[src/rtl/trace_src_arbiter.sv]
// trace_src_arbiter: per-source one-entry hold + saturating drop counter,
// arbitrated onto one registered valid/ready port toward the trace FIFO.
// Optional macro TRACE_SRC_ARB_FIXED_PRIO_EN selects lowest-index-wins
// arbitration instead of round robin.
module trace_src_arbiter #(
    parameter int num_src_p       = 4,
    parameter int sample_width_p  = 16,
    parameter int counter_width_p = 16,
    localparam int id_width_lp  = (num_src_p <= 2) ? 1 : $clog2(num_src_p),
    localparam int rec_width_lp = 1 + id_width_lp + sample_width_p
) (
    input  logic                                clk,
    input  logic                                reset,
    input  logic [num_src_p*sample_width_p-1:0] sample_data,
    input  logic [num_src_p-1:0]                sample_valid,
    input  logic [num_src_p-1:0]                src_enable,
    output logic [rec_width_lp-1:0]             fifo_data,
    output logic                                fifo_valid,
    input  logic                                fifo_ready
);

    logic [num_src_p-1:0]       hold_v;
    logic [sample_width_p-1:0]  hold_d   [num_src_p];
    logic [counter_width_p-1:0] drop_ctr [num_src_p];

    logic [num_src_p-1:0]       req;
    logic [num_src_p-1:0]       sample_gnt;
    logic [num_src_p-1:0]       drop_gnt;
    logic [num_src_p-1:0]       can_take;
    logic                       out_free;
    logic                       gnt_any;
    logic [id_width_lp-1:0]     grant;
    logic [rec_width_lp-1:0]    rec;

    assign out_free = !fifo_valid || fifo_ready;
    assign gnt_any  = out_free && (|req);

    // A source requests while it has a held sample or a nonzero drop count
    always_comb begin
        req = '0;
        for (int i = 0; i < num_src_p; i++) begin
            req[i] = src_enable[i] && (hold_v[i] || (drop_ctr[i] != '0));
        end
    end

`ifdef TRACE_SRC_ARB_FIXED_PRIO_EN
    // Lowest-index requester wins
    always_comb begin
        grant = '0;
        for (int k = num_src_p - 1; k >= 0; k--) begin
            if (req[k]) grant = id_width_lp'(k);
        end
    end
`else
    logic [id_width_lp-1:0] rr_ptr;
    logic [id_width_lp:0]   rr_sum;
    logic                   rr_found;

    // First requester at or after rr_ptr, wrapping at num_src_p
    always_comb begin
        grant    = '0;
        rr_sum   = '0;
        rr_found = 1'b0;
        for (int k = 0; k < num_src_p; k++) begin
            rr_sum = {1'b0, rr_ptr} + (id_width_lp + 1)'(k);
            if (rr_sum >= (id_width_lp + 1)'(num_src_p)) begin
                rr_sum = rr_sum - (id_width_lp + 1)'(num_src_p);
            end
            if (!rr_found && req[rr_sum[id_width_lp-1:0]]) begin
                rr_found = 1'b1;
                grant    = rr_sum[id_width_lp-1:0];
            end
        end
    end

    // Pointer moves just past the winner; it holds when nothing is granted
    always_ff @(posedge clk) begin
        if (reset) begin
            rr_ptr <= '0;
        end else if (gnt_any) begin
            if (grant == id_width_lp'(num_src_p - 1)) rr_ptr <= '0;
            else                                     rr_ptr <= grant + 1'b1;
        end
    end
`endif

    // Held sample goes out before its drop record; newer samples wait behind both
    always_comb begin
        sample_gnt = '0;
        drop_gnt   = '0;
        can_take   = '0;
        for (int i = 0; i < num_src_p; i++) begin
            sample_gnt[i] = gnt_any && (grant == id_width_lp'(i)) && hold_v[i];
            drop_gnt[i]   = gnt_any && (grant == id_width_lp'(i)) && !hold_v[i];
            can_take[i]   = (!hold_v[i] || sample_gnt[i]) &&
                            ((drop_ctr[i] == '0) || drop_gnt[i]);
        end
    end

    // Build the record for the granted source
    always_comb begin
        if (hold_v[grant]) begin
            rec = {1'b0, grant, hold_d[grant]};
        end else begin
            rec = {1'b1, grant, sample_width_p'(drop_ctr[grant])};
        end
    end

    // Per-source capture; a grant frees the slot for a same-cycle sample
    always_ff @(posedge clk) begin
        for (int i = 0; i < num_src_p; i++) begin
            if (reset) begin
                hold_v[i]   <= 1'b0;
                hold_d[i]   <= '0;
                drop_ctr[i] <= '0;
            end else begin
                if (sample_gnt[i]) hold_v[i] <= 1'b0;
                if (drop_gnt[i])   drop_ctr[i] <= '0;
                if (sample_valid[i] && src_enable[i]) begin
                    if (can_take[i]) begin
                        hold_v[i] <= 1'b1;
                        hold_d[i] <= sample_data[i*sample_width_p +: sample_width_p];
                    end else if (drop_ctr[i] != '1) begin
                        drop_ctr[i] <= drop_ctr[i] + 1'b1;
                    end
                end
            end
        end
    end

    // Output register only reloads when empty or being accepted
    always_ff @(posedge clk) begin
        if (reset) begin
            fifo_valid <= 1'b0;
            fifo_data  <= '0;
        end else if (out_free) begin
            fifo_valid <= gnt_any;
            if (gnt_any) fifo_data <= rec;
        end
    end

endmodule

[config.mk]
export PLATFORM = ihp-sg13g2
export DESIGN_NAME = trace_src_arbiter
export DESIGN_NICKNAME = d
export VERILOG_FILES = /design/src/rtl/trace_src_arbiter.sv
export SDC_FILE = /design/constraint.sdc
export NUM_CORES = 1
export LEC_CHECK = 0
export ABC_AREA = 0
export BUFFER_PORTS_ARGS = -buffer_cell sg13g2_buf_2
export CAP_MARGIN = 40
export CELL_PAD_IN_SITES_DETAIL_PLACEMENT = 0
export CELL_PAD_IN_SITES_GLOBAL_PLACEMENT = 1
export CORE_AREA = 20 20 210 213
export CTS_CLUSTER_SIZE = 6
export DETAILED_ROUTE_END_ITERATION = 16
export DIE_AREA = 0 0 230 233
export PLACE_DENSITY = 0.91
export SLEW_MARGIN = 15
export SYNTH_ARGS = -nofsm -noshare
export SYNTH_HDL_FRONTEND = slang
export SYNTH_SLANG_ARGS = --single-unit
[constraint.sdc]
create_clock -name clk -period 2.4 [get_ports clk]
set_clock_uncertainty 0.1 [all_clocks]
set_input_delay 0.36 -clock clk [delete_from_list [all_inputs] [get_ports clk]]
set_output_delay 0.36 -clock clk [all_outputs]
set_load 0.02 [all_outputs]
# Word-level counts from Yosys, hierarchy flattened
# Memory sizes are Yosys's and may differ from the RTL's.
# Index checks and enable logic that the tools add are counted.
# Widths: inputs -> output; s select.
dict set report totals {
  ff_bits 26
  romBits 0
  out_inout_bits 20
  elab_cells 203
  in_bits 75
  ram_bits 128
  n_memories 2
  latch_bits 0
}
dict set report op_classes {
  div 0
  reduce_logical 60
  n_lt_le_gt_ge 9
  bitwise_logic 12
  eq_ne 7
  mul 0
  mux 97
  n_shift 0
  n_addsub 12
}
# name words width read_ports rd_ports_with_merged_regs write_ports line
set mem_list {}
lappend mem_list {drop_ctr 4 16 5 0 4 24} ;# logic [counter_width_p-1:0] drop_ctr [num_src_p];
lappend mem_list {hold_d 4 16 1 0 4 23} ;# logic [sample_width_p-1:0] hold_d [num_src_p];
# cell count
set ops {}
lappend ops {{$mux 16} 12}
lappend ops {{$mux 1} 70}
lappend ops {{$add 16x1->16 const B} 4}
lappend ops {{$logic_not 16->1} 4}
lappend ops {{$ne 16x16->1 const B} 4}
lappend ops {{$reduce_bool 16->1} 4}
lappend ops {{$logic_and 1x1->1} 28}
lappend ops {{$mux 19} 1}
lappend ops {{$mux 2} 9}
lappend ops {{$lt 2x3->1 const B} 5}
lappend ops {{$logic_or 1x1->1} 13}
lappend ops {{$or 1x1->1} 12}
lappend ops {{$bmux 1 s2} 5}
lappend ops {{$ge 3x3->1 const B} 3}
lappend ops {{$logic_not 1->1} 8}
lappend ops {{$sub 2x1->2 const B} 4}
lappend ops {{$add 2x2->3 const B} 2}
lappend ops {{$eq 2x2->1 const B} 2}
lappend ops {{$reduce_or 4->1} 1}
lappend ops {{$add 2x1->3 const B} 1}
lappend ops {{$ge 2x3->1 const B} 1}
lappend ops {{$add 2x1->2 const B} 1}
lappend ops {{$eq 2x1->1 const B} 1}
lappend ops {{$logic_not 2->1} 1}
lappend ops {{$reduce_and 2->1} 1}

# Longest topological paths before layout
# Gate-level depths: netlist of the first run.
# An unclocked memory read counts as a cell.
dict set report logic_depth {
  ltp_word 26
  mapped_depth 15
  depth_no_buf 9
}

# Least setup slack after synthesis of the first run
# No wires, ideal clock.
dict set report synth_path {
  path_kind {register -> register}
  start {mem drop_ctr[0][13]}
  end {reg fifo_data[10]}
  required_ns 2.176
  stages_incl_launch_ff 15
  n_path_buf 5
  synth_period_minus_slack_ns 2.004
  setup_time_ns 0.124
  arrival_time_ns 1.780
  path_slack_ns 0.396
  path_cell_list {dfrbpq_1 buf_2 nor4_1 and4_1 a21oi_1 nand2_1 and4_1 buf_4 buf_4 a21oi_1 a22oi_1 buf_4 buf_4 mux4_1 a21oi_1}
}
# element line
set synth_rtl {}
lappend synth_rtl {{start: declaration} 24}
lappend synth_rtl {{end signal: assignment} 138} ;# if (gnt_any) fifo_data <= rec;
lappend synth_rtl {{end: declaration} 17} ;# output logic [rec_width_lp-1:0] fifo_data,

==> reports/metrics.cfg, run 1 <==
[synthesis]
synth-simple-area-share_pct = 22.96
postSynthCellCount = 1046
synth_comb_area_leader = simple AND/OR/NAND/NOR gates
syn_area_mm2 = 0.01708
ys_types = 37
synth_flop_cell = dfrbpq_1
avgSynthCellArea_um2 = 16.32
yosys_warnings = 1
synth_compound_area_share_pct = 11.74
yosys_register_bits = 154
synth_mux_area_share_pct = 10.81
ys_seq_area_share_pct = 44.18
synthXorXnorAreaFrac_pct = 1.785

[grt]
grt_usage_pct = 9.302
grt_overflow = 0
grt_util_metal4_pct = 0.2018
grt_pass1_vias = 8170
top_usage_layer = Metal2
use_metal3_pct = 14.52
grt_max_degree = 17
grtUsagemetal2_pct = 23.33
antenna_found_initial = 0
grt_first_pass_wirelength_um = 57020

[cells_and_area]
final_common_cell = tiehi
drive_above_1_share_pct = 15.10
final_area_mm2 = 0.02087
antenna-diode-count = 0
syn2layout_area_growth_pct = 22.20
most-common-layout-cells = 154 x tiehi, 153 x dfrbpq_1, 120 x a21oi_1
final_util_pct = 58.23
stdcell_count = 1391
fill_cells = 1935
layout.nets = 1462

[floorplan]
dieArea_mm2 = 0.05359
rows = 50
die_w_um = 230
die_h_um = 233
core-area_mm2 = 0.03583
taps = 0
pin_count = 95
start_util_pct = 47.65

[cts]
cts_tree = done
clk_path_buf_depth = 3
htreeDepth = 5
cts_buffers = 49
cts_root_buffer = buf_8
cts_hold_buf = 0
cts_sinks = 154
clkTransAtPathRegs_ps = 30
clk_latency_ps = 370

[critical_path]
start_kind = flip-flop
r2r-end = fifo_data[4]
path_common_cell = a21oi_1
path_buf_inv = 3
ff2ff_path_depth = 12
cpMaxStageDelayCell = and4_2
crit_start = drop_ctr[2][8]
critical_path_depth = 12
path_cells = nor4_1, and4_2, a21oi_1, a22oi_1, nand3_1, buf_2, buf_8, buf_2, and2_1, a21oi_1, mux4_1, a21oi_1
worstPathMaxFanout = 8
endpoint = fifo_data[4]
arrival_ps = 2450
r2r_start = drop_ctr[2][8]
worst_path_dominant_cell_family = simple AND/OR/NAND/NOR gates
cpPeakStageDelay_ps = 280
reg2reg_setup_slack_ps = 90
crit_required_ps = 2540
end_kind = flip-flop
crit_type = flip-flop to flip-flop

[power]
total_power_mw = 7.982
power.density_mw_per_mm2 = 382.6
p_seq_share_pct = 48.1
power.leakage_nw = 1056
internal_power_mw = 6.336
switching_share_pct = 20.62
p_sw_mw = 1.646
ir_drop_mv = 5.526
comb_power_share_pct = 15.6
clock_power_share_pct = 36.3

[placement]
placed_area_mm2 = 0.01910
dp_hpwl_um = 29920
place_inst = 1326
preCtsSetupSlack_ps = -73.35
gp_congestion = 0.5375
numPortBuffers = 94

[routing]
avgRoutedWirePerCell_um = 27.24
vias = 8220
viasPerCell = 5.909
drt-pass1-iter-count = 5
route.detailed.drc = 0
drt_iter0_markers = 601
ant_nets = 0
wl_um = 37890

[sta]
fin_crit_sh_pct = 96.22
drv_fanout = 1
fin_crit_ps = 2309
tightestPinTransition_ps = 405.0
setup_violations = 0
hold_ws_ps = 152.3
fmax_ghz = 0.4330
slew_headroom_pct = 83.85
finalMaxSlewViolations = 0
rsz0062_at_grt = true
fin_ws_ps = 90.62
finalHoldViolCount = 0
fin_setup_tns_ps = 0

[status]
status = finished, violations left
violations = max-fanout violations

[hold_path]
worstHoldPathType = input port to flip-flop

[flow_run]
max_cap_violations = 0

-- power by group through the flow --
stage               logic (mW)  clock network [mW]  registers [mW]
floorplan                0.868                   0            3.85
global placement          1.18                   0            3.87
detailed placement        1.21                   0            3.87
CTS                       1.22                2.92            3.84
global route              1.34                3.04            3.85
finish                    1.25                2.90            3.84
-- state kept, by name, indices dropped and copies added (netlist names) --
signal	flops
drop_ctr	64
hold_d	64
hold_v	4
fifo_valid	1
rr_ptr	2
fifo_data	19
-- final cells by class --
type / instances / area [um2] / share of cell area, %
multi-input combinational: 737 / 8210 / 39.35
clock buffer: 49 / 1504 / 7.209
clock inverter: 6 / 32.66 / 0.1565
inverter: 48 / 261.3 / 1.252
timing repair buffer: 243 / 2194 / 10.51
sequential: 154 / 7546 / 36.17
tie: 154 / 1118 / 5.357
-- worst min path at each step --
| stage | start | end | slack, ps | depth (start not counted) |
|---|---|---|---|---|
| floorplan | drop_ctr[3][12] | drop_ctr[3][12] | 200 | 2 |
| global placement | drop_ctr[3][7] | drop_ctr[3][7] | 220 | 2 |
| detailed placement | fifo_data[16] | fifo_data[16] | 220 | 2 |
| CTS | sample_data[8] | hold_d[0][8] | 120 | 3 |
| global route | sample_data[10] | hold_d[0][10] | 120 | 3 |
| finish | sample_data[54] | hold_d[3][6] | 150 | 3 |
-- synthesized netlist by cell type (6+ instances only) --
cell | instances | area (um2)
buf_4 | 31 | 450.0
a21oi_1 | 122 | 1107
nand4_1 | 31 | 337.5
buf_1 | 37 | 268.5
xor2_1 | 15 | 217.7
and4_1 | 14 | 203.2
o21ai_1 | 73 | 662.3
nor2b_1 | 36 | 326.6
buf_2 | 31 | 281.2
or4_1 | 6 | 87.09
nand2_1 | 46 | 333.8
and2_1 | 101 | 916.3
nor4_1 | 20 | 217.7
xnor2_1 | 6 | 87.09
or2_1 | 8 | 72.58
a21o_1 | 14 | 177.8
nor3_1 | 27 | 244.9
nand2b_1 | 10 | 90.72
or3_1 | 8 | 101.6
inv_1 | 48 | 261.3
buf_8 | 6 | 141.5
nand3_1 | 32 | 290.3
dfrbpq_1 | 154 | 7544
nor4_2 | 6 | 130.6
mux4_1 | 16 | 609.6
nor2_1 | 65 | 471.7
mux2_1 | 67 | 1216
-- cells by family (layout without fill, tap and decap cells) --
kind of cell              count (synthesis)  after routing
and+or+nand+nor                         418            418
AOI/OAI and AO/OA                       214            214
DFF                                     154            154
buffers and inverters                   154            346
muxes                                    84             84
xor gates and xnor gates                 21             21
other                                     1            154
-- repair_timing --
action                     in CTS  in global routing
hold endpoints to repair        0                  0
setup endpoints to repair      13                122
setup buffers                   2                  8
resized for setup               0                 24
pin swaps                       2                  9
-- metal layers --
metal	wire length [um]	share of wire [%]
Metal2	19890	52
Metal3	16230	43
Metal5	40	0.11
Metal4	1725	4.6
-- worst min-delay path: cells and delay by family --
kind | cells | cell delay [ps]
AND/OR/NAND/NOR | 1 | 70
buffers and inverters | 1 | 50
multiplexers | 1 | 100
(Power assumes the default switching activity.)
==> inputs of run 2 (changes only) <==
--- a/config.mk
+++ b/config.mk
@@ -10,10 +10,10 @@
 export CAP_MARGIN = 40
 export CELL_PAD_IN_SITES_DETAIL_PLACEMENT = 0
 export CELL_PAD_IN_SITES_GLOBAL_PLACEMENT = 1
-export CORE_AREA = 20 20 210 213
+export CORE_AREA = 20 20 288 158
 export CTS_CLUSTER_SIZE = 6
 export DETAILED_ROUTE_END_ITERATION = 16
-export DIE_AREA = 0 0 230 233
+export DIE_AREA = 0 0 308 178
 export PLACE_DENSITY = 0.91
 export SLEW_MARGIN = 15
 export SYNTH_ARGS = -nofsm -noshare
==> run 2 against run 1 <==
Effect of this change: the flow still finishes with violations (max-fanout violations); global-route usage shrank 0.11 points; fmax rose by 1.1%; first-iteration DRC count shrank 19%; critical endpoint is now drop_ctr[2][12]; cell count about the same; setup slack better by 25 ps; critical path depth decreased by 1; largest power group unchanged; flip-flop and latch count unchanged.
==> reports/metrics.cfg, run 2 (same netlist as run 1, synthesis figures left out) <==
[status]
status = finished, violations left
violations = max-fanout violations

[critical_path]
start_kind = flip-flop
crit_required_ps = 2530
critical_path_depth = 11
end_kind = flip-flop
worstPathMaxFanout = 7
path_buf_inv = 2
cpMaxStageDelayCell = and4_1
ff2ff_path_depth = 11
crit_type = flip-flop to flip-flop
cpPeakStageDelay_ps = 290
path_cells = nor4_2, and4_1, a21oi_1, a22oi_1, and4_1, nand3_1, buf_1, a21o_1, buf_4, o21ai_1, o21ai_1
worst_path_dominant_cell_family = simple AND/OR/NAND/NOR gates
arrival_ps = 2420

[cts]
htreeDepth = 5
cts_hold_buf = 0
cts_root_buffer = buf_8
cts_buffers = 49
clk_latency_ps = 370
cts_sinks = 154
clkTransAtPathRegs_ps = 30
clk_path_buf_depth = 3
cts_tree = done

[floorplan]
core-area_mm2 = 0.03544
start_util_pct = 48.19
die_h_um = 178
die_w_um = 308
taps = 0
rows = 35
pin_count = 95
dieArea_mm2 = 0.05482

[power]
power.density_mw_per_mm2 = 381.8
power.leakage_nw = 1044
ir_drop_mv = 8.019

[sta]
fmax_ghz = 0.4377
finalMaxSlewViolations = 0
fin_crit_sh_pct = 95.19
tightestPinTransition_ps = 404.9
setup_violations = 0
fin_crit_ps = 2285
drv_fanout = 1
slew_headroom_pct = 83.85
fin_setup_tns_ps = 0
finalHoldViolCount = 0

[routing]
drt-pass1-iter-count = 4
viasPerCell = 6.034
avgRoutedWirePerCell_um = 27.66
vias = 8399
wl_um = 38500
ant_nets = 0
drt_iter0_markers = 487
route.detailed.drc = 0

[grt]
grt_pass1_vias = 8399
grt_max_degree = 17
grt_overflow = 0
grt_usage_pct = 9.197
antenna_found_initial = 0
grt_first_pass_wirelength_um = 59000

[cells_and_area]
final_common_cell = tiehi
final_util_pct = 58.97
largestRegisters = drop_ctr: 64 flops, hold_d: 64 flops, fifo_data: 19 flops
syn2layout_area_growth_pct = 22.37
layout.nets = 1463
final_area_mm2 = 0.02089
most-common-layout-cells = 154 x tiehi, 151 x dfrbpq_1, 119 x a21oi_1
drive_above_1_share_pct = 15.73
stdcell_count = 1392
antenna-diode-count = 0
fill_cells = 1828

[placement]
gp_congestion = 0.5135
place_inst = 1321
placed_area_mm2 = 0.01903
numPortBuffers = 94
dp_hpwl_um = 30450

[hold_path]
whs_path_depth = 3
worstHoldPathType = input port to flip-flop

[flow_run]
max_cap_violations = 0

run 2: cell count changes in the layout (fill, tap and decap cells not counted), sizes merged:
cell / before / now
buf: 292 / 293
run 2: repair_timing:
item | CTS | global route
setup buffers | 0 | 16
endpoints found under the setup margin | 7 | 137
pin swaps | 1 | 12
hold endpoints to repair | 0 | 0
gates resized for setup | 2 | 28
run 2: through the flow:
step | worst slack [ps] | hold slack, ps | total power, mW
6_report | 115.5 | 151.0 | 7.977
5_1_grt | -25.62 | 121.9 | 8.221
4_1_cts | 6.956 | 122.2 | 7.943
3_5_place_dp | -19.30 | 202.9 | 5.052
3_3_place_gp | 80.53 | 199.9 | 5.020
2_1_floorplan | 396.3 | 197.3 | 4.719
run 2: worst paths after layout:
kind                          end  slack (ps)      startpoint
hold reg to reg     fifo_data[16]         200   fifo_data[16]
hold / removal         fifo_valid         150      fifo_ready
setup reg to reg  drop_ctr[2][12]         120  drop_ctr[1][6]
setup / recovery  drop_ctr[2][12]         120  drop_ctr[1][6]
run 2: per-layer routing:
layer	global-route usage, %	vias to the layer above	wire, um
Metal5	0	-	6
Metal1	-	4286	-
Metal2	23.44	3831	20610
Metal3	14.23	280	16330
Metal4	0.1751	2	1554
run 2: area by class of cell:
class / count / area [um2] / share of cell area [%]
multi-input combinational: 737 / 8241 / 39.44
sequential: 154 / 7550 / 36.13
timing repair buffer: 244 / 2188 / 10.47
clock buffer: 49 / 1504 / 7.199
tie: 154 / 1118 / 5.349
inverter: 48 / 261.3 / 1.250
clock inverter: 6 / 32.66 / 0.1563
run 2: worst reg2reg max path: stages (launching register included):
cell      delay (ps)
dfrbpq_1         230
nor4_2           200
and4_1           220
a21oi_1          130
a22oi_1          140
and4_1           290
nand3_1          210
buf_1            130
a21o_1           220
buf_4            140
o21ai_1           50
o21ai_1          100
run 2: report_power, final:
part / internal (mW) / switching [mW] / total (mW)
sequential: 3.74 / 0.0944 / 3.83
combinational: 0.607 / 0.643 / 1.25
clock: 1.98 / 0.914 / 2.90
total: 6.32 / 1.65 / 7.98
==> inputs of run 3 (changes only) <==
--- a/config.mk
+++ b/config.mk
@@ -5,16 +5,17 @@
 export SDC_FILE = /design/constraint.sdc
 export NUM_CORES = 1
 export LEC_CHECK = 0
-export ABC_AREA = 0
+export ABC_AREA = 1
 export BUFFER_PORTS_ARGS = -buffer_cell sg13g2_buf_2
 export CAP_MARGIN = 40
 export CELL_PAD_IN_SITES_DETAIL_PLACEMENT = 0
 export CELL_PAD_IN_SITES_GLOBAL_PLACEMENT = 1
-export CORE_AREA = 20 20 288 158
+export CORE_AREA = 20 20 282 155
 export CTS_CLUSTER_SIZE = 6
 export DETAILED_ROUTE_END_ITERATION = 16
-export DIE_AREA = 0 0 308 178
-export PLACE_DENSITY = 0.91
+export DIE_AREA = 0 0 302 175
+export PLACE_DENSITY = 0.95
+export REMOVE_ABC_BUFFERS = 1
 export SLEW_MARGIN = 15
 export SYNTH_ARGS = -nofsm -noshare
 export SYNTH_HDL_FRONTEND = slang
==> constraint.sdc (replaced) <==
create_clock -name clk -period 2.8 [get_ports clk]
set_clock_uncertainty 0.1 [all_clocks]
set_input_delay 0.42 -clock clk [delete_from_list [all_inputs] [get_ports clk]]
set_output_delay 0.42 -clock clk [all_outputs]
set_load 0.02 [all_outputs]
==> run 3 against run 2 <==
Effect of this change: the flow still finishes with violations (max-fanout violations); final area shrank 0.31%; first-iteration DRC count decreased by 6.0%; die area is 3.6% lower; cell count up 16%; synthesized area increased by 1.3%; register-to-register slack better by 40 ps; routed wire length is 6.6% higher; combinational power up 130%.
==> reports/metrics.cfg, run 3 <==
[floorplan]
taps = 0
pin_count = 95
start_util_pct = 49.96
rows = 35
die_h_um = 175
dieArea_mm2 = 0.05285
core-area_mm2 = 0.03461
die_w_um = 302

[critical_path]
path_buf_inv = 2
critical_path_depth = 21
cpMaxStageDelayCell = dfrbpq_1
crit_type = flip-flop to flip-flop
worst_path_dominant_cell_family = simple AND/OR/NAND/NOR gates
path_cells = nor2_1, nand2_1, nor2_2, nand3_1, nand2_1, nand2_1, nand2_2, nand2_1, nand2_2, nor2_2, nand2_1, nand2_1, nor2_2, buf_1, nand2_1, nand2_1, nand2b_1, a21oi_2, buf_2, nand2_1, o21ai_1
ff2ff_path_depth = 21
path_common_cell = nand2_1
endpoint = drop_ctr[0][9]
worstPathMaxFanout = 8
start_kind = flip-flop
arrival_ps = 2790
crit_required_ps = 2940
end_kind = flip-flop
crit_start = drop_ctr[2][14]
reg2reg_setup_slack_ps = 150
r2r_start = drop_ctr[2][14]
r2r-end = drop_ctr[0][9]
cpPeakStageDelay_ps = 240

[routing]
avgRoutedWirePerCell_um = 25.52
drt-pass1-iter-count = 5
routed.top_layer = Metal5
route.detailed.drc = 0
drt_iter0_markers = 458
wl_um = 41040
drt-metal2-wl_um = 18360
ant_nets = 0
vias = 8992
metal4_length_um = 1250
metal3_length_um = 21400
viasPerCell = 5.592

[power]
power.density_mw_per_mm2 = 420.8
total_power_mw = 8.765
power.leakage_nw = 964.6
ir_drop_mv = 35.86

[synthesis]
avgSynthCellArea_um2 = 13.72
ys_top_cells_by_count = 399 x nand2_1, 241 x nand3_1, 154 x dfrbpq_1
syn_area_mm2 = 0.01729
yosys_warnings = 1
ys_seq_area_share_pct = 43.63
synth_top_cell_by_area = dfrbpq_1
synth_flop_cell = dfrbpq_1
yosys_register_bits = 154
postSynthCellCount = 1260
yosys.area.top_type_share_pct = 43.63
ys_types = 30
ys_top_cells_by_area = dfrbpq_1 44%, nand2_1 17%, nand3_1 13%
yosys.cell_count.top_type = nand2_1

[cells_and_area]
final_area_mm2 = 0.02083
final_common_cell = nand2_1
final_util_pct = 60.18
largestRegisters = drop_ctr: 64 flops, hold_d: 64 flops, fifo_data: 19 flops
fill_cells = 1908
layout.nets = 1679
antenna-diode-count = 0
drive_above_1_share_pct = 16.11
syn2layout_area_growth_pct = 20.46
most-common-layout-cells = 399 x nand2_1, 241 x nand3_1, 154 x dfrbpq_1, 154 x tiehi, 116 x buf_1

[flow_run]
max_cap_violations = 0

[sta]
tightestPinTransition_ps = 362.5
fin_setup_tns_ps = 0
fmax_ghz = 0.3775
drv_fanout = 1
fin_crit_sh_pct = 94.61
rsz0062_at_grt = false
fin_crit_ps = 2649
finalHoldViolCount = 0
finalMaxSlewViolations = 0
setup_violations = 0
slew_headroom_pct = 85.54
fin_ws_ps = 150.8

[cts]
cts_sinks = 154
clk_latency_ps = 380
cts_hold_buf = 0
clkTransAtPathRegs_ps = 30
clk_path_buf_depth = 3
cts_tree = done
htreeDepth = 5
cts_root_buffer = buf_8
cts_buffers = 49

[placement]
dp_hpwl_um = 33330
numPortBuffers = 94
preCtsSetupSlack_ps = 185.9
gp_congestion = 0.5050
placed_area_mm2 = 0.01924

[grt]
grt_usage_pct = 10.18
antenna_found_initial = 0
grt_overflow = 0
grt_max_degree = 17
grt_pass1_vias = 9371
grt_first_pass_wirelength_um = 62710

[hold_path]
worstHoldPathType = input port to flip-flop

[status]
status = finished, violations left
violations = max-fanout violations

-- run 3: changes by cell type after synthesis, sizes merged, moves of 26 or more --
cell	previous run	this run
nand3	32	241
nor2	66	111
mux2	68	0
a21oi	122	32
o21ai	73	26
xnor2	6	32
nor4	26	0
nand2	48	456
and2	101	4
buf	106	80
nor3	27	1
-- run 3: final cells by class --
type,count,area (um2),share of cell area [%]
multi-input cells,982,8593,41.25
flip-flops and latches,154,7544,36.22
repair buffers,220,1796,8.624
clock buffers,49,1504,7.221
tie cells,154,1118,5.366
inverters,43,241.3,1.159
clock inverters,6,32.66,0.1568
-- run 3: kinds of logic (layout without fill, tap and decap cells) --
family / Yosys count / after routing / synth area share [%]
AND/OR/NAND/NOR: 875 / 875 / 42.53
other: 1 / 154 / 0.04197
flip-flops: 154 / 154 / 43.63
buffers and inverters: 123 / 318 / 6.632
AO/OA/AOI/OAI: 60 / 60 / 3.221
XOR/XNOR: 47 / 47 / 3.945
-- run 3: power by group --
group | switching, mW | internal, mW
clock network | 0.795 | 1.70
logic | 2.12 | 0.779
registers | 0.106 | 3.26
total | 3.02 | 5.74
-- run 3: per-stage QoR --
stage,std cells,hold slack (ps)
after CTS,1604,78.69
after global routing,1608,78.36
after global placement,1549,180.0
after floorplan,1333,165.5
final,1608,106.9
after detailed placement,1549,178.1
-- run 3: repair_timing --
action / in CTS / in global routing
setup buffers: 0 / 4
endpoints found under the setup margin: 0 / 15
gates resized for setup: 0 / 3
-- run 3: tightest hold or removal path, delay by kind of cell --
kind                   cells  cell delay (ps)
buffers and inverters      1               60
and+or+nand+nor            2               70
-- run 3: layer usage --
metal / GRT usage (%) / vias to the layer above
Metal5: 0.03273 / -
Metal1: - / 4762
Metal2: 20.91 / 3984
Metal4: 0.05680 / 6
Metal3: 19.74 / 240
-- run 3: how the worst min path moves through the flow --
stage,startpoint,endpoint,cells past startpoint
floorplan,hold_d[2][0],hold_d[2][0],2
global placement,hold_d[2][9],hold_d[2][9],2
detailed placement,hold_d[2][6],hold_d[2][6],2
CTS,sample_data[62],hold_d[3][14],3
global route,sample_data[62],hold_d[3][14],3
finish,sample_data[60],hold_d[3][12],3
